## src/rtl/float_accumulator_bf16_pkg.sv

```systemverilog
// Shared definitions for the bf16 accumulator: format widths, special
// encodings, FSM state encoding and operand classification helpers.
package float_accumulator_bf16_pkg;

  localparam int EXP_W   = 8;
  localparam int MAN_W   = 7;
  localparam int BIAS    = 127;
  localparam int BF16_W  = 1 + EXP_W + MAN_W;
  // Aligned mantissa: hidden bit, stored mantissa, guard, round, sticky.
  localparam int ALIGN_W = MAN_W + 4;
  localparam int SHAMT_W = 5;
  // Signed internal exponent, wide enough to see both overflow and underflow.
  localparam int EXP_IW  = 10;

  localparam logic [BF16_W-1:0] BF16_QNAN = 16'h7FC0;
  localparam logic [BF16_W-1:0] BF16_PINF = 16'h7F80;
  localparam logic [BF16_W-1:0] BF16_ZERO = 16'h0000;

  typedef enum logic [2:0] {
    ST_IDLE  = 3'd0,
    ST_ALIGN = 3'd1,
    ST_ADD   = 3'd2,
    ST_NORM  = 3'd3,
    ST_ROUND = 3'd4
  } state_t;

  function automatic logic is_nan(input logic [BF16_W-1:0] v);
    return (v[BF16_W-2:MAN_W] == '1) && (v[MAN_W-1:0] != '0);
  endfunction

  function automatic logic is_inf(input logic [BF16_W-1:0] v);
    return (v[BF16_W-2:MAN_W] == '1) && (v[MAN_W-1:0] == '0);
  endfunction

  // Exponent zero covers both true zeros and flushed subnormals.
  function automatic logic is_zero(input logic [BF16_W-1:0] v);
    return v[BF16_W-2:MAN_W] == '0;
  endfunction

endpackage

```

## src/rtl/bf16_align_shift.sv

```systemverilog
// Combinational right shifter for mantissa alignment. Every bit shifted out
// is ORed into the least significant (sticky) bit of the result.
module bf16_align_shift
  import float_accumulator_bf16_pkg::*;
(
  input  logic [ALIGN_W-1:0] data_in,
  input  logic [SHAMT_W-1:0] shamt,
  output logic [ALIGN_W-1:0] data_out
);

  logic [ALIGN_W-1:0] lost_mask;
  logic [ALIGN_W-1:0] shifted;
  logic               sticky;

  // Bit gi is lost when the shift amount exceeds its position.
  genvar gi;
  generate
    for (gi = 0; gi < ALIGN_W; gi++) begin : g_lost_mask
      assign lost_mask[gi] = (SHAMT_W'(gi) < shamt);
    end
  endgenerate

  assign shifted  = data_in >> shamt;
  assign sticky   = |(data_in & lost_mask);
  assign data_out = {shifted[ALIGN_W-1:1], shifted[0] | sticky};

endmodule

```

## src/rtl/float_accumulator_bf16.sv

```systemverilog
// Sequential bf16 accumulator: takes one product per handshake and adds it
// into the running sum with an align/add/normalise/round FSM (RNE).
module float_accumulator_bf16
  import float_accumulator_bf16_pkg::*;
(
  input  logic              clock,
  input  logic              reset,
  input  logic              clear,
  input  logic [BF16_W-1:0] in_data,
  input  logic              in_valid,
  input  logic              in_last,
  output logic              in_ready,
  output logic [BF16_W-1:0] acc_out,
  output logic              out_valid,
  output logic              busy
);

  state_t state_reg;
  state_t state_next;

  logic [BF16_W-1:0]        acc_reg;
  logic [BF16_W-1:0]        op_reg;
  logic                     use_zero_reg;
  logic                     last_reg;
  logic                     out_valid_reg;
  // ALIGN takes two cycles: compare/unpack first, shift second.
  logic                     align_phase_reg;
  logic                     sign_reg;
  logic                     sub_reg;
  logic signed [EXP_IW-1:0] exp_reg;
  logic [ALIGN_W-1:0]       big_mant_reg;
  logic [ALIGN_W-1:0]       small_mant_reg;
  logic [ALIGN_W-1:0]       mant_reg;
  logic [SHAMT_W-1:0]       shamt_reg;
  logic                     bypass_reg;
  logic [BF16_W-1:0]        bypass_val_reg;

  // Operand ordering and classification.
  logic [BF16_W-1:0]        opa;
  logic [BF16_W-1:0]        opb;
  logic                     a_ge_b;
  logic [BF16_W-1:0]        big_op;
  logic [BF16_W-1:0]        small_op;
  logic [EXP_W:0]           exp_diff;
  logic [SHAMT_W-1:0]       shamt_sat;
  logic                     bypass_hit;
  logic [BF16_W-1:0]        bypass_val;
  logic [ALIGN_W-1:0]       shifted_mant;

  // Add stage.
  logic [ALIGN_W:0]         sum_raw;
  logic [ALIGN_W-1:0]       add_mant;
  logic signed [EXP_IW-1:0] add_exp;
  logic                     add_zero;

  // Round stage.
  logic                     round_up;
  logic [MAN_W:0]           frac_sum;
  logic signed [EXP_IW-1:0] rnd_exp;
  logic [BF16_W-1:0]        round_result;

  // A clear accompanying the term replaces the old sum with +0.
  assign opa      = use_zero_reg ? BF16_ZERO : acc_reg;
  assign opb      = op_reg;
  assign a_ge_b   = opa[BF16_W-2:0] >= opb[BF16_W-2:0];
  assign big_op   = a_ge_b ? opa : opb;
  assign small_op = a_ge_b ? opb : opa;
  assign exp_diff = {1'b0, big_op[BF16_W-2:MAN_W]} - {1'b0, small_op[BF16_W-2:MAN_W]};
  // Any difference of 11 or more already collapses into the sticky bit.
  assign shamt_sat = (exp_diff > (EXP_W+1)'(31)) ? SHAMT_W'(31) : exp_diff[SHAMT_W-1:0];

  bf16_align_shift u_align_shift (
    .data_in  (small_mant_reg),
    .shamt    (shamt_reg),
    .data_out (shifted_mant)
  );

  // Specials and zero operands resolve without going through the adder.
  always_comb begin
    bypass_hit = 1'b1;
    bypass_val = BF16_ZERO;
    if (is_nan(opa) || is_nan(opb) ||
        (is_inf(opa) && is_inf(opb) && (opa[BF16_W-1] != opb[BF16_W-1]))) begin
      bypass_val = BF16_QNAN;
    end else if (is_inf(opa)) begin
      bypass_val = opa;
    end else if (is_inf(opb)) begin
      bypass_val = opb;
    end else if (is_zero(opa) && is_zero(opb)) begin
      bypass_val = {opa[BF16_W-1] & opb[BF16_W-1], {(BF16_W-1){1'b0}}};
    end else if (is_zero(opa)) begin
      bypass_val = opb;
    end else if (is_zero(opb)) begin
      bypass_val = opa;
    end else begin
      bypass_hit = 1'b0;
    end
  end

  // Magnitude add/subtract; a carry out is folded back by one right shift.
  always_comb begin
    sum_raw  = sub_reg ? ({1'b0, big_mant_reg} - {1'b0, small_mant_reg})
                       : ({1'b0, big_mant_reg} + {1'b0, small_mant_reg});
    add_mant = sum_raw[ALIGN_W-1:0];
    add_exp  = exp_reg;
    add_zero = (sum_raw == '0);
    if (sum_raw[ALIGN_W]) begin
      add_mant = {sum_raw[ALIGN_W:2], sum_raw[1] | sum_raw[0]};
      add_exp  = exp_reg + EXP_IW'(1);
    end
  end

  // Round to nearest even, then saturate to infinity or flush to zero.
  always_comb begin
    round_up = mant_reg[2] & (mant_reg[1] | mant_reg[0] | mant_reg[3]);
    frac_sum = {1'b0, mant_reg[ALIGN_W-2:3]} + (MAN_W+1)'(round_up);
    rnd_exp  = exp_reg + $signed({{(EXP_IW-1){1'b0}}, frac_sum[MAN_W]});
    if (bypass_reg) begin
      round_result = bypass_val_reg;
    end else if (!mant_reg[ALIGN_W-1]) begin
      // Only an exactly cancelled sum arrives here without its hidden bit.
      round_result = BF16_ZERO;
    end else if (exp_reg <= 0) begin
      round_result = {sign_reg, {(BF16_W-1){1'b0}}};
    end else if (rnd_exp >= EXP_IW'(255)) begin
      round_result = {sign_reg, BF16_PINF[BF16_W-2:0]};
    end else begin
      round_result = {sign_reg, rnd_exp[EXP_W-1:0], frac_sum[MAN_W-1:0]};
    end
  end

  // FSM state register.
  always_ff @(posedge clock or posedge reset) begin
    if (reset) begin
      state_reg <= ST_IDLE;
    end else begin
      state_reg <= state_next;
    end
  end

  // Next-state logic and handshake outputs.
  always_comb begin
    state_next = state_reg;
    in_ready   = 1'b0;
    busy       = 1'b1;
    case (state_reg)
      ST_IDLE: begin
        in_ready = 1'b1;
        busy     = 1'b0;
        if (in_valid) state_next = ST_ALIGN;
      end
      ST_ALIGN: begin
        if (align_phase_reg) state_next = ST_ADD;
      end
      ST_ADD: begin
        if (bypass_reg || add_zero || add_mant[ALIGN_W-1]) state_next = ST_ROUND;
        else state_next = ST_NORM;
      end
      ST_NORM: begin
        if (mant_reg[ALIGN_W-2]) state_next = ST_ROUND;
      end
      ST_ROUND: begin
        state_next = ST_IDLE;
      end
      default: begin
        state_next = ST_IDLE;
      end
    endcase
  end

  // Datapath registers, advanced by the current FSM state.
  always_ff @(posedge clock or posedge reset) begin
    if (reset) begin
      acc_reg         <= BF16_ZERO;
      op_reg          <= '0;
      use_zero_reg    <= 1'b0;
      last_reg        <= 1'b0;
      out_valid_reg   <= 1'b0;
      align_phase_reg <= 1'b0;
      sign_reg        <= 1'b0;
      sub_reg         <= 1'b0;
      exp_reg         <= '0;
      big_mant_reg    <= '0;
      small_mant_reg  <= '0;
      mant_reg        <= '0;
      shamt_reg       <= '0;
      bypass_reg      <= 1'b0;
      bypass_val_reg  <= '0;
    end else begin
      out_valid_reg <= 1'b0;
      case (state_reg)
        ST_IDLE: begin
          if (in_valid) begin
            op_reg          <= in_data;
            last_reg        <= in_last;
            use_zero_reg    <= clear;
            align_phase_reg <= 1'b0;
          end else if (clear) begin
            acc_reg <= BF16_ZERO;
          end
        end
        ST_ALIGN: begin
          if (!align_phase_reg) begin
            align_phase_reg <= 1'b1;
            sign_reg        <= big_op[BF16_W-1];
            sub_reg         <= big_op[BF16_W-1] ^ small_op[BF16_W-1];
            exp_reg         <= $signed({2'b00, big_op[BF16_W-2:MAN_W]});
            big_mant_reg    <= {1'b1, big_op[MAN_W-1:0], 3'b000};
            small_mant_reg  <= {1'b1, small_op[MAN_W-1:0], 3'b000};
            shamt_reg       <= shamt_sat;
            bypass_reg      <= bypass_hit;
            bypass_val_reg  <= bypass_val;
          end else begin
            small_mant_reg  <= shifted_mant;
          end
        end
        ST_ADD: begin
          mant_reg <= add_mant;
          exp_reg  <= add_exp;
        end
        ST_NORM: begin
          mant_reg <= {mant_reg[ALIGN_W-2:0], 1'b0};
          exp_reg  <= exp_reg - EXP_IW'(1);
        end
        ST_ROUND: begin
          acc_reg         <= round_result;
          out_valid_reg   <= last_reg;
          align_phase_reg <= 1'b0;
        end
        default: begin
        end
      endcase
    end
  end

  assign acc_out   = acc_reg;
  assign out_valid = out_valid_reg;

endmodule
```

## config.mk

```make
export PLATFORM = ihp-sg13g2
export DESIGN_NAME = float_accumulator_bf16
export DESIGN_NICKNAME = d
export VERILOG_FILES = /design/src/rtl/float_accumulator_bf16_pkg.sv /design/src/rtl/bf16_align_shift.sv /design/src/rtl/float_accumulator_bf16.sv
export SDC_FILE = /design/constraint.sdc
export NUM_CORES = 1
export LEC_CHECK = 0
export BUFFER_PORTS_ARGS = -buffer_cell sg13g2_buf_4
export CORE_MARGIN = 20
export CORE_UTILIZATION = 57
export DETAILED_ROUTE_END_ITERATION = 7
export PLACE_DENSITY = 0.75
export SLEW_MARGIN = 20
export SYNTH_ARGS = -nofsm -noshare
export SYNTH_HDL_FRONTEND = slang
export SYNTH_SLANG_ARGS = --single-unit
```

## constraint.sdc

```tcl
create_clock -name clock -period 2.4 [get_ports clock]
set_input_delay 0.48 -clock clock [delete_from_list [all_inputs] [get_ports clock]]
set_output_delay 0.48 -clock clock [all_outputs]
set_load 0.01 [all_outputs]
```

==> results of run 1 <==
cells by family after synthesis:
logic type      after synthesis  synth area share
compound gates              293             0.205
simple gates                386             0.237
xor+xnor                     38            0.0386
flops                       103             0.353
buf+inv                     168            0.0853
mux                          62            0.0814
layout by cell type (no fill, tap or decap), drive strengths merged:
cell type,count
buf,167
o21ai,129
dfrbpq,103
nand2,77
inv,71
a21oi,67
nor2,64
a22oi,63
mux2,60
nor2b,41
nand2b,40
nand3,39
nor3,35
xnor2,28
and2,23
nand4,22
a221oi,19
or2,17
a21o,15
xor2,10
and3,9
nor4,8
or3,4
nand3b,4
or4,2
mux4,2
and4,1
metrics by stage:
stage / hold slack (ns) / total power [mW] / instances / utilization
floorplan: 0.255 / 7.58 / 1050 / -
global route: 0.296 / 11.1 / 1120 / 0.638
detailed placement: 0.276 / 8.84 / 1094 / 0.606
finish: 0.276 / 10.5 / 1120 / 0.638
global placement: 0.265 / 8.76 / 1094 / 0.606
CTS: 0.284 / 10.4 / 1120 / 0.638
power breakdown:
group          internal [mW]  total (mW)  switching [mW]
sequential              3.38        4.00           0.623
combinational           2.12        4.93            2.80
clock                   1.01        1.55           0.540
total                   6.51        10.5            3.97
how the worst max path moves through the flow:
stage / start / to / cells after the start
4_1_cts: small_mant_reg[0] / mant_reg[3] / 12
3_5_place_dp: small_mant_reg[0] / mant_reg[3] / 12
2_1_floorplan: small_mant_reg[0] / state_reg[0] / 14
3_3_place_gp: small_mant_reg[0] / mant_reg[3] / 12
5_1_grt: small_mant_reg[0] / mant_reg[3] / 12
6_report: use_zero_reg / shamt_reg[2] / 13
per-layer routing:
metal / track usage / wire length (um) / vias to the layer above / part of all wire
Metal1: - / - / 3868 / -
Metal2: 0.277 / 16300 / 3606 / 0.52
Metal3: 0.159 / 13100 / 270 / 0.42
Metal4: 0.00182 / 1730 / 2 / 0.056
Metal5: 0 / 1 / - / 0.000032
final cells by class:
type,count,area (sq um),area share
clock buffers,17,749,0.0480
clock inverters,9,49.0,0.00314
inverters,62,339,0.0217
multi-input cells,779,8040,0.515
flip-flops and latches,103,5050,0.323
repair buffers,150,1390,0.0892
==> results.json, run 1 <==
{
  "worst_r2r_startpoint": "use_zero_reg",
  "htreeDepth": 4,
  "seq_area_frac_synth": 0.353,
  "cts_setup_buffers": 0,
  "synth_ff_type": "dfrbpq_1",
  "tns_ns": 0,
  "cp.arrival_ns": 2.36,
  "syn_area_sq_um": 14300,
  "worst-path-buf-inv": 3,
  "track_usage": 0.106,
  "slew_headroom": 0.833,
  "fillerInstances": 1324,
  "critPathLaunchType": "flop",
  "die_area_sq_um": 39400,
  "ir_drop_mv": 9.68,
  "hold_start": "last_reg",
  "finalHoldViolations": 0,
  "power_leakage_nw": 634,
  "wire_per_inst_um": 27.8,
  "routed-via-count": 7746,
  "grt_pass1_wl_um": 48700,
  "min_period_over_period": 0.912,
  "critical_path_peak_fanout": 8,
  "worstSkewPairLatency_ns": 0.30,
  "hpwl_um": 24500,
  "fin_skew_ns": 0.0116,
  "vias_per_cell": 6.92,
  "route.detailed.drc": 0,
  "setup_viol": 0,
  "ys_warn_count": 1,
  "syn_to_final_growth_pct": 9.15,
  "synth_cells": 1050,
  "coreArea_sq_um": 24500,
  "fmax_mhz": 457,
  "synth_top_area_share": 0.353,
  "crit_family": "compound AO/OA/AOI/OAI gates",
  "cts.sinks": 103,
  "diodes": 0,
  "io_buffers": 39,
  "finalWorstSetupSlack_ns": 0.212,
  "grt_pass1_vias": 7446,
  "worstSetupPathType": "flop to flop",
  "netlist-cell-type-count": 34,
  "rr_endpoint": "shamt_reg[2]",
  "synth.most_common_cell": "o21ai_1",
  "drv_slew": 0,
  "num_rows": 41,
  "netlist.top_cell.by_area": "dfrbpq_1",
  "min_period_ns": 2.19,
  "die_w_um": 198,
  "antenna_found_initial": 0,
  "postCtsHoldBufs": 0,
  "synth-seq-cells": 103,
  "rsz0062_at_grt": "no",
  "synthTopCellsByArea": "dfrbpq_1 (35%), o21ai_1 (8.2%), mux2_1 (7.6%), a22oi_1 (4.8%), buf_1 (4.4%)",
  "worstHoldPathType": "flop to flop",
  "design.portCount": 40,
  "drv_fanout": 1,
  "grt_overflow_total": 0,
  "synth_common_cells": "o21ai_1 (129), dfrbpq_1 (103), buf_1 (87)",
  "violations": "max-fanout violations",
  "antenna_left": 0,
  "start_util": 0.585,
  "cp_data_required_time_ns": 2.57,
  "clockRootBuffer": "buf_8",
  "max_stage_delay_ns": 0.30,
  "place_ws_ns": 0.253,
  "placed_cell_area_sq_um": 14800,
  "first_iter_violations": 530,
  "taps": 0,
  "cts_tree": "done",
  "slowest_stage": "dfrbpq_1",
  "worstPathCellList": "buf_1, buf_1, o21ai_1, o21ai_1, nor3_1, and3_1, a21oi_1, or2_1, a21o_1, a21oi_1, nor4_1, buf_1, a22oi_1",
  "avgSynthCellArea_sq_um": 13.6,
  "firstDrtPassIters": 4,
  "min_to": "out_valid",
  "worstRegToRegCells": 13,
  "cts_buffers": 17,
  "max-cap-violations": 0,
  "drive_gt1_frac": 0.0607,
  "finish.instance_area_sq_um": 15600,
  "regToRegSetupSlack_ns": 0.21,
  "end_kind": "flop",
  "synth_nets": 1071,
  "grt_max_degree": 17,
  "gp_congestion": 0.498,
  "wl_um": 31100,
  "die_y_um": 198,
  "tightest_slew_ns": 0.419,
  "status": "complete, but fails checks",
  "pwr_density_cell_nw_per_um2": 671,
  "max-clock-path-buffers": 2,
  "cts.clk_slew.worst_paths_ns": 0.03,
  "cts-resized-gates": 0,
  "fin_nets": 1134,
  "holdPathStages": 1,
  "worst_path_most_repeated_cell": "buf_1"
}
(Power assumes the default switching activity.)
==> run 2: changes to the inputs <==
CORE_UTILIZATION = 60   (was 57)
PLACE_DENSITY = 0.76   (was 0.75)
clock period = 2.3 ns   (was 2.4 ns; I/O delays follow)
==> results.json, run 2 (synthesized netlist as in run 1, its figures left out) <==
{
  "status": "complete, but fails checks",
  "violations": "max-fanout violations",
  "end_kind": "flop",
  "comb_power_share": 0.469,
  "setup_viol": 0,
  "switchingPower_mw": 4.17,
  "track_usage": 0.112,
  "min_period_over_period": 0.948,
  "drv_fanout": 1,
  "clkPwrFrac": 0.145,
  "diodes": 0,
  "critical_path_peak_fanout": 8,
  "switching_share": 0.380,
  "wire_per_inst_um": 28.4,
  "fillerInstances": 1202,
  "tns_ns": 0,
  "seq_power_share": 0.387,
  "max-cap-violations": 0,
  "final_core_util": 0.674,
  "start_util": 0.614,
  "gp_congestion": 0.537,
  "finish.instance_area_sq_um": 15700,
  "syn_to_final_growth_pct": 9.65,
  "num_rows": 40,
  "dr_wl_metal3_um": 13400,
  "final_cell_mix": "o21ai_1 (129), buf_1 (112), dfrbpq_1 (103), nand2_1 (77), inv_1 (70)",
  "die_y_um": 194,
  "placed_cell_area_sq_um": 14900,
  "max-clock-path-buffers": 2,
  "cts_tree": "done",
  "taps": 0,
  "min_period_ns": 2.18,
  "first_iter_violations": 620,
  "fin_nets": 1142,
  "metal2_length_um": 16300,
  "design.portCount": 40,
  "clockRootBuffer": "buf_8",
  "tightest_slew_ns": 0.427,
  "cts.sinks": 103,
  "cts-resized-gates": 0,
  "hpwl_um": 25400,
  "die_area_sq_um": 37800,
  "antenna_left": 0,
  "fmax_mhz": 459,
  "finalHoldViolations": 0,
  "grt_overflow_total": 0,
  "slew_headroom": 0.830,
  "worstSkewPairLatency_ns": 0.31,
  "worstSetupPathType": "flop to flop",
  "die_w_um": 194,
  "firstDrtPassIters": 5,
  "grt_max_degree": 17,
  "pwr_density_cell_nw_per_um2": 700,
  "vias_per_cell": 7.07,
  "worstHoldPathType": "flop to flop",
  "grt_pass1_wl_um": 49700,
  "grt_pass1_vias": 7416,
  "cts.clk_slew.worst_paths_ns": 0.03,
  "htreeDepth": 4,
  "drive_gt1_frac": 0.0612,
  "antenna_found_initial": 0,
  "wl_um": 32100,
  "power_leakage_nw": 560,
  "fin_total_pwr_mw": 11.0,
  "cp_data_required_time_ns": 2.48,
  "ir_drop_mv": 9.62,
  "route.detailed.drc": 0,
  "intPower_mw": 6.81,
  "fin_skew_ns": 0.00930,
  "coreArea_sq_um": 23300,
  "route.metal4.wl_um": 2300,
  "hold_ws_ns": 0.283,
  "final_common_cell": "o21ai_1",
  "rsz0062_at_grt": "no",
  "multi_input_area_sq_um": 8040,
  "cts_buffers": 17,
  "drv_slew": 0,
  "regArea_sq_um": 5050,
  "routed-via-count": 7974,
  "critPathLaunchType": "flop",
  "io_buffers": 39,
  "cp.arrival_ns": 2.36,
  "postCtsHoldBufs": 0
}
==> run 2: cell types whose count changed in the layout (fill, tap and decap cells not counted), sizes merged <==
cell  before  now
buf      167  175
==> run 2: worst paths after layout <==
path | from | to | slack, ns | depth (start not counted)
setup / recovery | small_mant_reg[3] | state_reg[1] | 0.12 | 13
hold / removal | last_reg | out_valid | 0.28 | 1
setup reg to reg | small_mant_reg[3] | state_reg[1] | 0.12 | 13
hold reg to reg | last_reg | out_valid | 0.28 | 1
max in group asynchronous | reset | op_reg[0] | 1.23 | 5
min in group asynchronous | reset | sub_reg | 0.45 | 2
==> run 2: area by class of cell <==
cell class	instances	area share
multi-input combinational	779	0.513
sequential	103	0.322
timing repair buffer	158	0.0933
clock buffer	17	0.0478
inverter	62	0.0216
clock inverter	9	0.00312
==> run 2: power by group through the flow <==
| stage | clock network (mW) | registers, mW | logic, mW |
|---|---|---|---|
| after global routing | 1.67 | 4.34 | 5.63 |
| final | 1.59 | 4.25 | 5.15 |
| after global placement | 0 | 4.24 | 4.95 |
| after floorplan | 0 | 3.76 | 4.15 |
| after detailed placement | 0 | 4.26 | 5.04 |
| after CTS | 1.61 | 4.24 | 5.07 |
==> run 2: metal layers <==
layer,part of all wire,GRT usage,vias up
Metal5,0.00019,0,-
Metal4,0.072,0.00560,2
Metal3,0.42,0.164,363
Metal2,0.51,0.293,3719
Metal1,-,-,3890
==> run 2: timing repair <==
action	CTS	global route
endpoints found under the hold margin	0	0
setup buffers	0	5
endpoints found under the setup margin	0	4
==> run 2: critical path, cell delays in order (launching register included) <==
cell      delay (ns)
dfrbpq_1        0.18
buf_1           0.13
nor2b_1         0.13
a221oi_1        0.10
o21ai_1         0.19
nand4_1         0.21
and3_1          0.15
a221oi_1        0.16
buf_2           0.17
buf_1           0.15
and2_2          0.14
and2_2          0.12
nand4_1         0.15
nand2_1         0.07
==> run 2: stage by stage <==
step / worst slack (ns) / instances
2_1_floorplan: 0.413 / 1050
3_3_place_gp: 0.302 / 1097
3_5_place_dp: 0.204 / 1097
4_1_cts: 0.166 / 1123
5_1_grt: 0.00812 / 1128
6_report: 0.119 / 1128
==> run 3: changes to the inputs <==
CORE_UTILIZATION = 57   (was 60)
PLACE_DENSITY = 0.75   (was 0.76)
clock period = 1.9 ns   (was 2.3 ns; I/O delays follow)
==> results.json, run 3 (synthesized netlist as in run 1, its figures left out) <==
{
  "syn_to_final_growth_pct": 14.8,
  "routed-via-count": 8189,
  "switchingPower_mw": 5.25,
  "finalHoldViolations": 0,
  "comb_power_share": 0.504,
  "slowest_stage": "dfrbpq_2",
  "firstDrtPassIters": 5,
  "drive_gt1_frac": 0.102,
  "holdPathStages": 2,
  "switching_share": 0.376,
  "cts.clk_slew.worst_paths_ns": 0.03,
  "postCtsHoldBufs": 0,
  "wl_um": 32800,
  "cp_data_required_time_ns": 2.07,
  "max_stage_delay_ns": 0.22,
  "cp.depth": 13,
  "cp.arrival_ns": 2.00,
  "seq_power_share": 0.358,
  "die_y_um": 198,
  "cts_tree": "done",
  "track_usage": 0.109,
  "fin_nets": 1209,
  "ir_drop_mv": 11.9,
  "final_cell_mix": "buf_1 (150), o21ai_1 (129), dfrbpq_1 (92), nand2_1 (77), inv_1 (70)",
  "intPower_mw": 8.70,
  "fmax_mhz": 547,
  "tns_ns": 0,
  "worst-path-buf-inv": 3,
  "clockRootBuffer": "buf_8",
  "io_buffers": 39,
  "taps": 0,
  "first_iter_violations": 586,
  "hpwl_um": 25800,
  "setup_viol": 0,
  "antenna_left": 0,
  "grt_pass1_vias": 7647,
  "violations": "max-fanout violations",
  "design.portCount": 40,
  "critPathLaunchType": "flop",
  "status": "complete, but fails checks",
  "die_w_um": 198,
  "num_rows": 41,
  "grt_max_degree": 17,
  "grt_overflow_total": 0,
  "antenna_found_initial": 0,
  "htreeDepth": 4,
  "route.detailed.drc": 0,
  "placed_cell_area_sq_um": 15300,
  "max-cap-violations": 0,
  "rsz0062_at_grt": "yes",
  "start_util": 0.585,
  "cts.sinks": 103,
  "worstRegToRegCells": 13,
  "finish.instance_area_sq_um": 16400,
  "gp_congestion": 0.515,
  "diodes": 0,
  "cts_buffers": 17,
  "vias_per_cell": 6.85,
  "worstPathCellList": "buf_8, nor2b_2, xnor2_1, and2_2, and2_2, nand3_1, a21o_1, nand4_1, buf_2, a21oi_1, nor4_2, buf_2, a22oi_1",
  "max-clock-path-buffers": 2,
  "die_area_sq_um": 39400,
  "tightest_slew_ns": 0.377,
  "clkPwrFrac": 0.138,
  "fin_total_pwr_mw": 13.9,
  "coreArea_sq_um": 24500,
  "crit_family": "simple AND/OR/NAND/NOR gates",
  "final_core_util": 0.671,
  "critical_path_peak_fanout": 7,
  "fin_skew_ns": 0.00819,
  "slew_headroom": 0.850,
  "grt_pass1_wl_um": 50200,
  "drv_fanout": 1,
  "worstSkewPairLatency_ns": 0.30,
  "min_period_over_period": 0.963,
  "wire_per_inst_um": 27.4,
  "drv_slew": 0,
  "end_kind": "flop",
  "worstSetupPathType": "flop to flop",
  "pwr_density_cell_nw_per_um2": 849,
  "worstHoldPathType": "input pin to flop",
  "power_leakage_nw": 602,
  "final_common_cell": "buf_1",
  "min_period_ns": 1.83
}
[run 3: changes by cell type in the layout (fill, tap and decap cells not counted), sizes merged]
cell / before / now
buf: 175 / 242
[run 3: stage by stage]
stage               cells  worst slack (ns)  hold slack [ns]
CTS                  1177           0.00157            0.248
global route         1195           -0.0376            0.237
finish               1195            0.0705            0.267
floorplan            1050            0.0133            0.255
detailed placement   1149           -0.0785            0.268
global placement     1149          -0.00853            0.266
[run 3: cell type report]
type | count | area [sq um]
Multi-Input combinational cell | 779 | 8110
Fill cell | 1244 | 8050
Sequential cell | 103 | 5070
Timing Repair Buffer | 225 | 2110
Clock buffer | 17 | 749
Inverter | 62 | 339
Clock inverter | 9 | 49.0
[run 3: what timing repair did]
item	4_1_cts	5_1_grt
endpoints found under the hold margin	0	0
gates resized for setup	3	45
gates cloned	0	0
pin swaps	5	35
setup endpoints to repair	6	31
setup buffers	2	18
[run 3: power groups by stage]
| stage | clock network [mW] | registers, mW | logic [mW] |
|---|---|---|---|
| global placement | 0 | 4.96 | 6.42 |
| floorplan | 0 | 4.55 | 5.03 |
| CTS | 1.95 | 4.95 | 6.61 |
| finish | 1.93 | 4.99 | 7.03 |
| global route | 2.03 | 5.07 | 7.66 |
| detailed placement | 0 | 4.97 | 6.54 |
[run 3: metal layers]
| layer | routed length [um] | GRT usage |
|---|---|---|
| Metal2 | 17300 | 0.293 |
| Metal3 | 13300 | 0.159 |
| Metal4 | 2140 | 0.00182 |
| Metal5 | 57 | 0 |
[run 3: final timing paths]
| path | slack [ns] | endpoint | from |
|---|---|---|---|
| hold reg to reg | 0.27 | out_valid | last_reg |
| setup / recovery | 0.07 | shamt_reg[1] | use_zero_reg |
| setup reg to reg | 0.07 | shamt_reg[1] | use_zero_reg |
| max in group asynchronous | 1.01 | big_mant_reg[8] | reset |
| hold / removal | 0.27 | last_reg | in_last |
| min in group asynchronous | 0.53 | use_zero_reg | reset |
